**config.mk**
```make
export PLATFORM = ihp-sg13g2
export DESIGN_NAME = alu_result_bcd
export DESIGN_NICKNAME = d
export VERILOG_FILES = /design/src/rtl/alu_result_bcd.sv
export SDC_FILE = /design/constraint.sdc
export NUM_CORES = 1
export LEC_CHECK = 0
export BUFFER_PORTS_ARGS = -buffer_cell sg13g2_buf_2
export CAP_MARGIN = 10
export CORE_ASPECT_RATIO = 2
export CORE_MARGIN = 35
export CORE_UTILIZATION = 40
export CTS_CLUSTER_DIAMETER = 30
export DETAILED_ROUTE_END_ITERATION = 7
export PLACE_DENSITY = 0.58
export SKIP_CTS_REPAIR_TIMING = 1
export SLEW_MARGIN = 10
export SYNTH_ARGS = -nofsm -noshare
export SYNTH_HDL_FRONTEND = slang
export SYNTH_SLANG_ARGS = --single-unit
```
**constraint.sdc**
```tcl
create_clock -name clk -period 1.2 [get_ports clk]
set_input_delay 0.24 -clock clk [delete_from_list [all_inputs] [get_ports clk]]
set_output_delay 0.24 -clock clk [all_outputs]
set_load 0.02 [all_outputs]
```
**src/rtl/alu_result_bcd.sv**
```systemverilog
// alu_result_bcd: converts the ALU result magnitude to packed BCD.
// A sequential shift-add-3 (double-dabble) engine processes one bit per clock.
// Valid/ready handshakes on both sides let the display driver apply backpressure.
module alu_result_bcd #(
  parameter int VAL_W  = 16,
  parameter int DIGITS = 5
) (
  input  logic                  clk,
  input  logic                  rst_n,
  input  logic                  valid_in,
  output logic                  ready_in,
  input  logic [1:0]            opcode,
  input  logic [7:0]            out,
  input  logic [7:0]            extended_out,
  input  logic                  carry,
  input  logic                  overflow,
  output logic [4*DIGITS-1:0]   bcd,
  output logic [2:0]            num_digits,
  output logic                  ovf_out,
  output logic                  bcd_valid,
  input  logic                  bcd_ready
);

  localparam int BCD_W = 4 * DIGITS;
  localparam int TOT_W = BCD_W + VAL_W;
  localparam int CNT_W = $clog2(VAL_W);

  localparam logic [1:0] OP_ADD = 2'b00;
  localparam logic [1:0] OP_AND = 2'b01;
  localparam logic [1:0] OP_XOR = 2'b10;
  localparam logic [1:0] OP_MUL = 2'b11;

  typedef enum logic [1:0] {
    IDLE = 2'd0,
    CONV = 2'd1,
    DONE = 2'd2
  } state_t;

  state_t state, state_next;

  // The BCD accumulator (upper BCD_W bits) and the binary shift register
  // (lower VAL_W bits) are one vector, so each step is a single left shift.
  logic [TOT_W-1:0] shift_q;
  logic [TOT_W-1:0] shift_next;
  logic [BCD_W-1:0] bcd_adj;
  logic [CNT_W-1:0] cnt;
  logic             last_shift;
  logic [VAL_W-1:0] magnitude;
  logic [2:0]       sig_digits;

  // Select the true unsigned magnitude of the issued operation.
  always_comb begin
    // NOTE: every combinational output gets a default first; a path that
    // leaves it unassigned would otherwise infer a latch.
    magnitude = '0;
    case (opcode)
      OP_ADD:  magnitude = VAL_W'({carry, out});
      OP_AND,
      OP_XOR:  magnitude = VAL_W'(out);
      OP_MUL:  magnitude = VAL_W'({extended_out, out});
      default: magnitude = '0;
    endcase
  end

  // Add 3 to every accumulator nibble >= 5, then shift the combined vector.
  always_comb begin
    bcd_adj = '0;
    for (int i = 0; i < DIGITS; i++) begin
      if (shift_q[VAL_W + 4*i +: 4] >= 4'd5)
        bcd_adj[4*i +: 4] = shift_q[VAL_W + 4*i +: 4] + 4'd3;
      else
        bcd_adj[4*i +: 4] = shift_q[VAL_W + 4*i +: 4];
    end
    shift_next = {bcd_adj, shift_q[VAL_W-1:0]} << 1;
  end

  assign last_shift = (cnt == CNT_W'(VAL_W - 1));

  // Significant digit count of the final BCD value; zero still shows one digit.
  always_comb begin
    sig_digits = 3'd1;
    for (int i = 0; i < DIGITS; i++) begin
      if (shift_next[VAL_W + 4*i +: 4] != 4'd0)
        sig_digits = 3'(i + 1);
    end
  end

  // State register.
  always_ff @(posedge clk or negedge rst_n) begin
    // NOTE: sequential state uses non-blocking assignments so every register
    // samples pre-edge values regardless of statement order.
    if (!rst_n) state <= IDLE;
    else        state <= state_next;
  end

  // Next-state decode.
  always_comb begin
    state_next = state;
    case (state)
      IDLE:    if (valid_in) state_next = CONV;
      CONV:    if (last_shift) state_next = DONE;
      DONE:    if (bcd_ready) state_next = IDLE;
      default: state_next = IDLE;
    endcase
  end

  assign ready_in = (state == IDLE);

  // Conversion datapath and registered result outputs.
  always_ff @(posedge clk or negedge rst_n) begin
    // NOTE: all state here is a few flops, not a memory array, so every
    // register is reset; a reset mid-conversion discards the in-flight result.
    if (!rst_n) begin
      shift_q    <= '0;
      cnt        <= '0;
      bcd        <= '0;
      num_digits <= 3'd1;
      ovf_out    <= 1'b0;
      bcd_valid  <= 1'b0;
    end else begin
      case (state)
        IDLE: begin
          if (valid_in) begin
            shift_q <= {{BCD_W{1'b0}}, magnitude};
            cnt     <= '0;
            ovf_out <= overflow;
          end
        end
        CONV: begin
          shift_q <= shift_next;
          cnt     <= cnt + 1'b1;
          if (last_shift) begin
            bcd        <= shift_next[TOT_W-1 -: BCD_W];
            num_digits <= sig_digits;
            bcd_valid  <= 1'b1;
          end
        end
        DONE: begin
          if (bcd_ready) bcd_valid <= 1'b0;
        end
        default: ;
      endcase
    end
  end

endmodule

```
# Word level (Yosys, flattened, before mapping)

Cells that the tools add are included.

Register bits: 67
Input bits: 24
Output and inout port bits: 26
Logic and storage cells: 62

Add/sub/neg operators: 6
Magnitude comparators: 5
Eq/ne operators: 9
Multiplexer cells: 21
Reductions and logical operators: 14

Operators by type and width:

| kind                  | count |
|---|---|
| $pmux W36 S2          | 1 |
| $pmux W16 S3          | 1 |
| $mux W36              | 1 |
| $ge A4 B3 Y1 const B  | 5 |
| $mux W4               | 5 |
| $add A4 B2 Y4 const B | 4 |
| $reduce_bool A4 Y1    | 4 |
| $mux W3               | 4 |
| $mux W2               | 4 |
| $pmux W4 S2           | 1 |
| $eq A2 B2 Y1 const B  | 3 |
| $ne A2 B2 Y1 const B  | 3 |
| $pmux W2 S3           | 1 |
| $reduce_and A2 Y1     | 3 |
| $reduce_and A3 Y1     | 2 |
| $add A4 B1 Y4 const B | 1 |
| $eq A2 B1 Y1 const B  | 2 |
| $eq A4 B4 Y1 const B  | 1 |
| $logic_not A2 Y1      | 2 |
| $reduce_bool A2 Y1    | 2 |
| $add A3 B2 Y3 const B | 1 |
| $mux W1               | 2 |
| $pmux W1 S2           | 1 |
| $reduce_or A2 Y1      | 1 |

# Depth between registers and ports, before layout

Gate-level depths: netlist of run 1.

Depth after elaboration: 7
Depth in mapped cells: 7
Depth with buffers taken out: 5

# Least setup slack after synthesis of run 1

Ideal clock, no wire load.

Path kind: register -> register
From: register shift_q[24]
To: register num_digits[1]
Library setup time: 0.117 ns
Arrival: 0.929 ns
Data required time: 1.083 ns
Path slack: 0.154 ns
Stages on the path, launching flop included: 7
Period minus slack after synthesis: 1.046 ns
Cell sequence: dfrbpq_1 buf_16 o21ai_1 xor2_1 nand3_1 nor4_2 a21o_1

Cells in the longest elaborated chain, start to end: 6
Elaborated cells on any way between the ends: 8

Ends and longest elaborated chain:

| item                                          | line   | text |
|---|---|---|
| from (decl)                                   | 43     | `logic [TOT_W-1:0] shift_q;` |
| from (signal assigned)                        | 124    | `shift_q <= {{BCD_W{1'b0}}, magnitude};` |
| from (signal assigned)                        | 130    | `shift_q <= shift_next;` |
| $add A4 B2 Y4 or $ge A4 B3 Y1 (tied branches) | 70, 69 |  |
| $mux W4 *                                     | 69     | `if (shift_q[VAL_W + 4*i +: 4] >= 4'd5)` |
| $reduce_bool A4 Y1                            | 83     | `if (shift_next[VAL_W + 4*i +: 4] != 4'd0)` |
| $mux W3                                       | 83     |  |
| $mux W3 * (2 in a row)                        | 83     |  |
| to (signal assigned)                          | 134    | `num_digits <= sig_digits;` |
| to (decl)                                     | 18     | `output logic [2:0] num_digits,` |

Mark *: on every way between the ends. The rest lies on a longest branch, timed or not.
A chain may end at the register's enable or synchronous reset.

# Final worst setup path of run 1

From: register state[0]
To: output port ready_in

Cells in the longest elaborated chain, start to end: 1

Ends and longest elaborated chain:

| item                   | line | text |
|---|---|---|
| from (decl)            | 39   | `state_t state, state_next;` |
| from (signal assigned) | 93   | `else state <= state_next;` |
| $logic_not A2 Y1       | 107  | `assign ready_in = (state == IDLE);` |
| to (decl)              | 11   | `output logic ready_in,` |

Every way passes these cells.

==> results by group, run 1 <==
Floorplan
  • Tapcells: 0
  • Die X: 156.2 um
  • I/O pin total: 50
  • Row cnt: 44
  • Core area: 14,290 um^2
  • Die ar.: 37,850 um^2
  • Initial Util: 41.57%
  • Die height: 242.3 um

Critical path
  • Worst Path Class, Setup: reg2out
  • CP required: 0.96 ns
  • Arr. time, crit path: 0.85 ns
  • Critical path capture point type: primary output
  • Reg2reg end: shift_q[15]
  • Crit-path max FO: 8
  • Reg2reg path depth: 6
  • Reg-to-reg startpoint: state[1]
  • CP Launch Type: register
  • R2R Setup Slk: 0.12 ns

Finish
  • Share of cells above drive strength 1: 19.91%
  • Area Overhead vs Synth: 23.92%
  • Inserted Diodes: 0
  • Nets@finish: 450

Routing
  • # DRC: 0
  • Routed wire length: 11.55 mm
  • Vias per cell: 5.863
  • Post-route antenna net violation count: 0
  • Vias: 2,562
  • Routed wire length per instance: 26.42 um
  • 1st-iter DRT viols: 98
  • Pre-Repair DR Iteration Count: 4

GRT
  • Grt peak-use layer: Metal2
  • Metal4 Use GR: 0%
  • Number of global-route vias before repair: 2,593
  • Initial antenna violation count: 0
  • Metal2 Use GR: 11.20%
  • Total grt overflow: 0
  • Largest net degree at the start of global routing: 17
  • GRT Metal3 Usage: 6.345%
  • First-pass GRT wire length: 17.76 mm
  • GRT Resource Usage Total: 4.264%

Clocking
  • CTS max path bufs: 2
  • Clock Sinks: 67
  • CTS tree: built
  • Reg clk slew, reported paths: 0.03 ns
  • H-tree depth: 4
  • CTS Buf Count: 17
  • Clock latency on the worst-skew pair: 0.29 ns
  • Root buf cell: buf_8

Pwr
  • Pwr Density: 1445 nW/um^2
  • Maximum vdd drop: 13.62 mV
  • P_leak: 478.8 nW
  • Total power draw: 0.01064 W

STA
  • FMAX: 0.9191 GHz
  • Relative slew slack: 90.72%
  • Clock skew: 0.006111 ns
  • Fin crit share: 90.67%
  • RSZ-0062 raised after global routing: no
  • Hold Fails Final Rpt: 0
  • Setup TNS: 0 ns
  • Endpoints failing setup: 0
  • Slew @ Worst Pin: 0.2326 ns
  • Final Critical Period: 1.088 ns
  • Max-slew violation count: 0
  • Pins over their fanout limit: 1

Status
  • Failing checks: fanout limit
  • Status: complete, but fails checks

Min path
  • Hold WC Path Type: in2reg
  • Hold endpoint: shift_q[15]
  • Min-delay src: extended_out[7]
  • Hold path cells: 3

Synthesis
  • Avg Inst Size Synth: 17.84 um^2
  • Synthesized flop and latch total: 67
  • Post-Synthesis Cells: 333
  • Syn nets: 357
  • Syn Std Cell Area: 5940 um^2
  • Synth top area cells: dfrbpq_1 55%, mux2_1 8.9%, o21ai_1 5.8%
  • Post-synthesis sequential area ratio: 55.26%
  • Synth warn: 1
  • Largest area contributor in the netlist: dfrbpq_1
  • Library cells used by synthesis: 28
  • Post-synth top area share: 55.26%

Placed design
  • PortBufs: 49
  • RePlAce Congestion: 0.5315
  • DP HPWL: 9.150 mm

Job
  • Max-cap viol count: 0
## metal layers
metal | vias to the layer above | routed length, um
Metal1 | 1400 | -
Metal2 | 1136 | 6646
Metal3 | 26 | 4778
Metal4 | 0 | 121
Metal5 | - | 0
## critical path, cell delays in order (launching register included)
cell and delay [ns]:
dfrbpq_1 0.18, buf_4 0.10, nor2_2 0.07, buf_1 0.09, buf_2 0.11
## cell type report
cell class | instances | area, um^2
clock buffers | 17 | 749.3
inverters | 25 | 136.1
multi-input cells | 222 | 2306
fillers | 829 | 6929
clock inverters | 13 | 70.76
repair buffers | 93 | 816.5
flip-flops and latches | 67 | 3282
## cell families after synthesis
group,count (synthesis),synth area share [%]
AO/OA/AOI/OAI,86,14.13
XOR/XNOR,4,0.9775
buffers and inverters,44,5.987
flip-flops,67,55.26
multiplexers,30,9.195
AND/OR/NAND/NOR,102,14.45
## Yosys cell counts (all sizes together)
| cell | instances |
|---|---|
| o21ai | 38 |
| a22oi | 23 |
| xor2 | 4 |
| nand3b | 2 |
| nor2b | 4 |
| mux2 | 30 |
| and4 | 1 |
| nand2b | 9 |
| a21oi | 20 |
| or2 | 2 |
| dfrbpq | 67 |
| and3 | 4 |
| nand3 | 5 |
| nor2 | 23 |
| nand2 | 39 |
| buf | 19 |
| nor4 | 1 |
| and2 | 4 |
| inv | 25 |
| a21o | 5 |
| nor3 | 8 |
## through the flow
stage / instances / hold slack [ns] / instance area, um^2 / utilization (%) / worst slack [ns]
floorplan: 333 / 0.2630 / 5940 / - / 0.1539
global placement: 407 / 0.2840 / 6530 / 45.70 / 0.1113
detailed placement: 407 / 0.2864 / 6530 / 45.70 / 0.07017
CTS: 437 / 0.09373 / 7350 / 51.43 / -0.02258
global route: 437 / 0.08470 / 7361 / 51.51 / 0.009588
finish: 437 / 0.1077 / 7361 / 51.51 / 0.1119
## how the worst max path moves through the flow
stage,startpoint,endpoint,slack (ns),depth (start not counted)
6_report,state[0],ready_in,0.11,4
3_5_place_dp,cnt[0],bcd[2],0.07,4
5_1_grt,state[1],shift_q[12],0.01,6
4_1_cts,state[0],ready_in,-0.02,4
3_3_place_gp,cnt[0],num_digits[1],0.11,5
2_1_floorplan,shift_q[24],num_digits[1],0.15,6
## report_power, final
part / switching [W] / internal, W
combinational: 0.00162 / 0.00136
sequential: 0.000464 / 0.00437
clock: 0.000796 / 0.00202
total: 0.00288 / 0.00775
## registers in the layout (all words and copies together), names as in the netlist
register / flops
ovf_out: 1
state: 2
bcd: 20
num_digits: 3
bcd_valid: 1
shift_q: 36
cnt: 4
## placed cells by master, fill, tap and decap left out, drive strengths merged
cell type  count
o21ai         38
nor2          23
nand3b         2
and2           4
mux2          30
a21oi         20
nor2b          4
dfrbpq        67
nand2         39
or2            2
and3           4
nor4           1
nand2b         9
inv           38
xor2           4
a21o           5
nor3           8
a22oi         23
nand3          5
and4           1
buf          110
Note: power is estimated with default switching activity, not from simulation.
==> run 2, diff against run 1 <==
--- a/config.mk
+++ b/config.mk
@@ -8,13 +8,13 @@
 export BUFFER_PORTS_ARGS = -buffer_cell sg13g2_buf_2
 export CAP_MARGIN = 10
 export CORE_ASPECT_RATIO = 2
-export CORE_MARGIN = 35
+export CORE_MARGIN = 20
 export CORE_UTILIZATION = 40
 export CTS_CLUSTER_DIAMETER = 30
 export DETAILED_ROUTE_END_ITERATION = 7
 export PLACE_DENSITY = 0.58
 export SKIP_CTS_REPAIR_TIMING = 1
-export SLEW_MARGIN = 10
+export SLEW_MARGIN = 20
 export SYNTH_ARGS = -nofsm -noshare
 export SYNTH_HDL_FRONTEND = slang
 export SYNTH_SLANG_ARGS = --single-unit
==> run 2 against run 1 <==
Net effect: largest power group unchanged; clock power is essentially flat; clock skew is essentially flat; highest routed layer unchanged; the flow still finishes with violations (fanout limit); sequential share of layout area shrank 0.12 points.
==> results by group, run 2 (same netlist as run 1, synthesis figures left out) <==
STA
  • Endpoints failing setup: 0 (unchanged)
  • Fin crit share: 91.30% (+0.62 points)
  • Final Critical Period: 1.096 ns (+0.007500 ns)
  • Pins over their fanout limit: 1 (unchanged)
  • Max-slew violation count: 0 (unchanged)
  • Relative slew slack: 91.21% (+0.48 points)
  • Clock skew: 0.006027 ns (-0.00008413 ns)
  • Hold Fails Final Rpt: 0 (unchanged)
  • Slew @ Worst Pin: 0.2204 ns (-0.01215 ns)
  • RSZ-0062 raised after global routing: no
  • Setup TNS: 0 ns (unchanged)
  • FMAX: 0.9128 GHz (-0.68%)
  • Hold_ws: 0.1047 ns (-0.002981 ns)

Critical path
  • Crit-path max FO: 8 (unchanged)
  • Critical path capture point type: register
  • CP Launch Type: register
  • Worst Path Class, Setup: reg2reg
  • Reg2reg path depth: 4 (-2)
  • Arr. time, crit path: 1.27 ns (+0.42 ns)
  • Reg-to-reg startpoint: cnt[0]
  • R2R Setup Slk: 0.10 ns (-0.02 ns)
  • Reg2reg end: bcd[6]
  • CP required: 1.37 ns (+0.41 ns)

Routing
  • Routed wire length: 10.75 mm (-6.9%)
  • Pre-Repair DR Iteration Count: 4 (unchanged)
  • Post-route antenna net violation count: 0 (unchanged)
  • Routed wire length per instance: 24.27 um (-8.1%)
  • # DRC: 0 (unchanged)
  • Metal3 wire len: 4.186 mm (-12%)
  • Routed length on Metal2: 6.370 mm (-4.2%)
  • 1st-iter DRT viols: 76 (-22%)
  • Vias: 2,633 (+2.8%)
  • Vias per cell: 5.944 (+1.4%)
  • Metal4 wire len: 195 um (+61%)

Floorplan
  • Die X: 126.2 um (-19%)
  • Row cnt: 44 (unchanged)
  • Tapcells: 0 (unchanged)
  • Initial Util: 41.57% (unchanged)
  • I/O pin total: 50 (unchanged)
  • Die height: 212.3 um (-12%)
  • Core area: 14,290 um^2 (unchanged)
  • Die ar.: 26,790 um^2 (-29%)

Min path
  • Hold path cells: 3 (unchanged)
  • Hold endpoint: shift_q[15]
  • Min-delay src: extended_out[7]
  • Hold WC Path Type: in2reg

Finish
  • Final core utilization: 51.65% (+0.14 points)
  • Share of cells above drive strength 1: 18.96% (-0.95 points)
  • Max reg flops: 36 (unchanged)
  • Register with the most flip-flops: shift_q
  • Post-route cell area: 7381 um^2 (+0.27%)
  • Leading cell type in the layout, fill and taps excluded: dfrbpq_1
  • Commonest non-fill, non-tap cells in the layout: 67 x dfrbpq_1, 59 x buf_2, 39 x buf_1
  • Filler Cells Inserted: 847 (+2.2%)
  • Area Overhead vs Synth: 24.25%
  • Nets@finish: 456 (+1.3%)
  • Largest regs: shift_q x36, bcd x20, cnt x4
  • Inserted Diodes: 0 (unchanged)

Clocking
  • H-tree depth: 4 (unchanged)
  • Clock Sinks: 67 (unchanged)
  • CTS max path bufs: 2 (unchanged)
  • CTS Buf Count: 17 (unchanged)
  • CTS tree: built
  • Clock latency on the worst-skew pair: 0.29 ns (about the same)
  • Reg clk slew, reported paths: 0.03 ns (about the same)
  • Root buf cell: buf_8

GRT
  • First-pass GRT wire length: 17.22 mm (-3.0%)
  • Number of global-route vias before repair: 2,698 (+4.0%)
  • Total grt overflow: 0 (unchanged)
  • GRT Resource Usage Total: 5.889% (+1.6 points)
  • Initial antenna violation count: 0 (unchanged)
  • Largest net degree at the start of global routing: 17 (unchanged)

Placed design
  • RePlAce Congestion: 0.5320 (about the same)
  • DP Area: 6554 um^2 (+0.36%)
  • DP HPWL: 8.391 mm (-8.3%)
  • PortBufs: 49 (unchanged)

Status
  • Status: complete, but fails checks
  • Failing checks: fanout limit

Job
  • Max-cap viol count: 0 (unchanged)

Pwr
  • Maximum vdd drop: 10.75 mV (-21%)
  • Pwr Density: 1435 nW/um^2 (-0.67%)
  • P_leak: 472.7 nW (-1.3%)
  • Total power draw: 0.01059 W (-0.40%)
==> run 2: cell count changes in the layout (fill, tap and decap cells not counted) <==
cell / before / now
buf_1: 29 / 39
buf_2: 61 / 59
buf_4: 2 / 1
buf_8: 2 / 1
nor2_1: 22 / 21
nor2_2: 1 / 2
==> run 2: per-stage QoR <==
stage | cells | worst slack [ns]
6_report | 443 | 0.1044
4_1_cts | 443 | 0.03998
2_1_floorplan | 333 | 0.1539
3_3_place_gp | 413 | 0.09526
3_5_place_dp | 413 | 0.04716
5_1_grt | 443 | 0.02333
==> run 2: report_power, final <==
part	internal, W	switching [W]
clock network	0.00202	0.000788
logic	0.00135	0.00158
registers	0.00437	0.000475
total	0.00775	0.00284
==> run 2: worst max path at each step <==
stage                            from            end  cells after the start
final                          cnt[0]         bcd[6]                      4
after global routing           cnt[0]        bcd[10]                      4
after CTS                      cnt[0]         bcd[6]                      4
after detailed placement       cnt[0]         bcd[2]                      4
after global placement         cnt[0]         bcd[2]                      4
after floorplan           shift_q[24]  num_digits[1]                      6
==> run 2: cell type report <==
type                            instances  area [um^2]  share of cell area (%)
Sequential cell                        67         3282                   44.47
Multi-Input combinational cell        222         2310                   31.29
Timing Repair Buffer                   99        832.8                   11.28
Clock buffer                           17        749.3                   10.15
Inverter                               25        136.1                   1.844
Clock inverter                         13        70.76                  0.9587
==> run 2: layer usage <==
layer,vias up,global-route usage [%],part of all wire (%)
Metal1,1412,-,-
Metal5,-,0,0
Metal4,0,0,1.8
Metal2,1173,16.47,59
Metal3,48,8.111,39
==> run 2: worst max-delay path, cell delays in order, from the launching register on <==
cell and delay, ns:
dfrbpq_1 0.23, and3_1 0.17, and3_2 0.22, buf_2 0.17, mux2_1 0.18
==> run 3, diff against run 2 <==
--- a/config.mk
+++ b/config.mk
@@ -9,10 +9,11 @@
 export CAP_MARGIN = 10
 export CORE_ASPECT_RATIO = 2
 export CORE_MARGIN = 20
-export CORE_UTILIZATION = 40
+export CORE_UTILIZATION = 45
 export CTS_CLUSTER_DIAMETER = 30
 export DETAILED_ROUTE_END_ITERATION = 7
-export PLACE_DENSITY = 0.58
+export HOLD_SLACK_MARGIN = 0.06
+export PLACE_DENSITY = 0.65
 export SKIP_CTS_REPAIR_TIMING = 1
 export SLEW_MARGIN = 20
 export SYNTH_ARGS = -nofsm -noshare
==> run 3 against run 2 <==
Net effect: the flow still finishes with violations (fanout limit); sequential share of layout area fell by 0.063 points; utilization grew 6.1 points; hold slack improved by 0.0014 ns; critical endpoint is now ready_in; via count decreased by 1.3%; combinational power about the same.
==> results by group, run 3 (same netlist as run 1, synthesis figures left out) <==
Finish
  • Area Overhead vs Synth: 24.50%
  • Commonest non-fill, non-tap cells in the layout: 66 x dfrbpq_1, 59 x buf_2, 38 x inv_1, 38 x nand2_1, 38 x o21ai_1
  • Nets@finish: 453 (-0.66%)
  • Largest regs: shift_q x36, bcd x20, cnt x4
  • Leading cell type in the layout, fill and taps excluded: dfrbpq_1
  • Register with the most flip-flops: shift_q
  • Seq. cell area: 3284 um^2 (about the same)
  • Filler Cells Inserted: 697 (-18%)
  • Post-route cell area: 7395 um^2 (+0.20%)
  • Share of cells above drive strength 1: 19.55% (+0.58 points)
  • Max reg flops: 36 (unchanged)
  • Inserted Diodes: 0 (unchanged)
  • Footprint of the multi-input gates: 2302 um^2 (-0.31%)

GRT
  • Largest net degree at the start of global routing: 17 (unchanged)
  • Number of global-route vias before repair: 2,625 (-2.7%)
  • Total grt overflow: 0 (unchanged)
  • GRT Resource Usage Total: 6.397% (+0.51 points)
  • Initial antenna violation count: 0 (unchanged)
  • First-pass GRT wire length: 17.01 mm (-1.2%)

STA
  • Pins over their fanout limit: 1 (unchanged)
  • Relative slew slack: 91.22% (about the same)
  • Final Critical Period: 1.110 ns (+0.01407 ns)
  • Setup TNS: 0 ns (unchanged)
  • Endpoints failing setup: 0 (unchanged)
  • FMAX: 0.9012 GHz (-1.3%)
  • Fin crit share: 92.47% (+1.2 points)
  • PnR worst setup slack: 0.09035 ns (-0.01407 ns)
  • Hold Fails Final Rpt: 0 (unchanged)
  • Max-slew violation count: 0 (unchanged)
  • Clock skew: 0.005075 ns (-0.0009511 ns)
  • RSZ-0062 raised after global routing: no
  • Slew @ Worst Pin: 0.2202 ns (-0.0002575 ns)

Routing
  • Routed wire length: 10.59 mm (-1.5%)
  • Vias: 2,598 (-1.3%)
  • Routed wire length per instance: 24.07 um (-0.84%)
  • Post-route antenna net violation count: 0 (unchanged)
  • Pre-Repair DR Iteration Count: 4 (unchanged)
  • 1st-iter DRT viols: 122 (+61%)
  • # DRC: 0 (unchanged)
  • Vias per cell: 5.905 (-0.66%)

Pwr
  • Total power draw: 0.01061 W (+0.19%)
  • Maximum vdd drop: 11.94 mV (+11%)
  • P_leak: 386.9 nW (-18%)
  • Pwr Density: 1435 nW/um^2 (about the same)

Critical path
  • Critical path capture point type: primary output
  • Crit-path max FO: 6 (-2)
  • Reg-to-reg startpoint: shift_q[20]
  • CP required: 0.96 ns (-0.41 ns)
  • R2R Setup Slk: 0.11 ns (about the same)
  • Worst Path Class, Setup: reg2out
  • Reg2reg end: num_digits[0]
  • Critical path origin: state[1]
  • CP Launch Type: register
  • Reg2reg path depth: 5 (+1)
  • Arr. time, crit path: 0.87 ns (-0.40 ns)

Placed design
  • PortBufs: 49 (unchanged)
  • RePlAce Congestion: 0.5318 (about the same)
  • DP Area: 6574 um^2 (+0.30%)
  • Setup slack at placement: 0.06053 ns (+0.01337 ns)
  • DP HPWL: 8.091 mm (-3.6%)

Floorplan
  • Die X: 121.2 um (-3.9%)
  • I/O pin total: 50 (unchanged)
  • Core area: 12,800 um^2 (-10%)
  • Die ar.: 24,550 um^2 (-8.4%)
  • Row cnt: 42 (-4.5%)
  • Initial Util: 46.40% (+4.8 points)
  • Die height: 202.5 um (-4.6%)
  • Tapcells: 0 (unchanged)

Clocking
  • Root buf cell: buf_8
  • Reg clk slew, reported paths: 0.03 ns (about the same)
  • CTS max path bufs: 2 (unchanged)
  • Clock latency on the worst-skew pair: 0.29 ns (about the same)
  • CTS Buf Count: 17 (unchanged)
  • H-tree depth: 4 (unchanged)
  • Clock Sinks: 67 (unchanged)
  • CTS tree: built

Min path
  • Hold endpoint: shift_q[14]
  • Hold WC Path Type: in2reg
  • Min-delay src: extended_out[6]
  • Hold path cells: 3 (unchanged)

Job
  • Max-cap viol count: 0 (unchanged)

Status
  • Status: complete, but fails checks
  • Failing checks: fanout limit
-- run 3: layer usage --
layer   GRT usage [%]  part of all wire [%]  vias to the layer above  routed length [um]
Metal5              0                  0.20                        -                  21
Metal1              -                     -                     1402                   -
Metal2          17.30                    58                     1141                6142
Metal4         0.1495                   2.7                        3                 286
Metal3          8.962                    39                       52                4139
-- run 3: metrics by stage --
step	hold slack (ns)	instances	util, %
floorplan	0.2630	333	-
global placement	0.2761	410	51.35
detailed placement	0.2807	410	51.35
CTS	0.08615	440	57.75
global route	0.09459	440	57.77
finish	0.1061	440	57.77
-- run 3: final cells by class --
cell class	instances	share of cell area, %
Sequential cell	67	44.41
Timing Repair Buffer	96	11.53
Multi-Input combinational cell	222	31.13
Inverter	25	1.840
Clock inverter	13	0.9568
Clock buffer	17	10.13
-- run 3: worst max-delay path by stage --
stage | slack [ns] | end | cells past startpoint
floorplan | 0.15 | num_digits[1] | 6
global placement | 0.12 | num_digits[1] | 6
CTS | 0.03 | bcd[1] | 6
finish | 0.09 | ready_in | 3
global route | 0.004 | shift_q[25] | 8
detailed placement | 0.06 | bcd[1] | 6
-- run 3: power breakdown --
part	switching (W)	internal (W)
Combinational	0.00159	0.00137
Clock	0.000794	0.00202
Sequential	0.000454	0.00438
Total	0.00284	0.00777
-- run 3: worst max-delay path, stage by stage, from the launching register on --
cell and delay [ns]:
dfrbpq_1 0.17, buf_1 0.12, nor2_1 0.14, buf_2 0.14
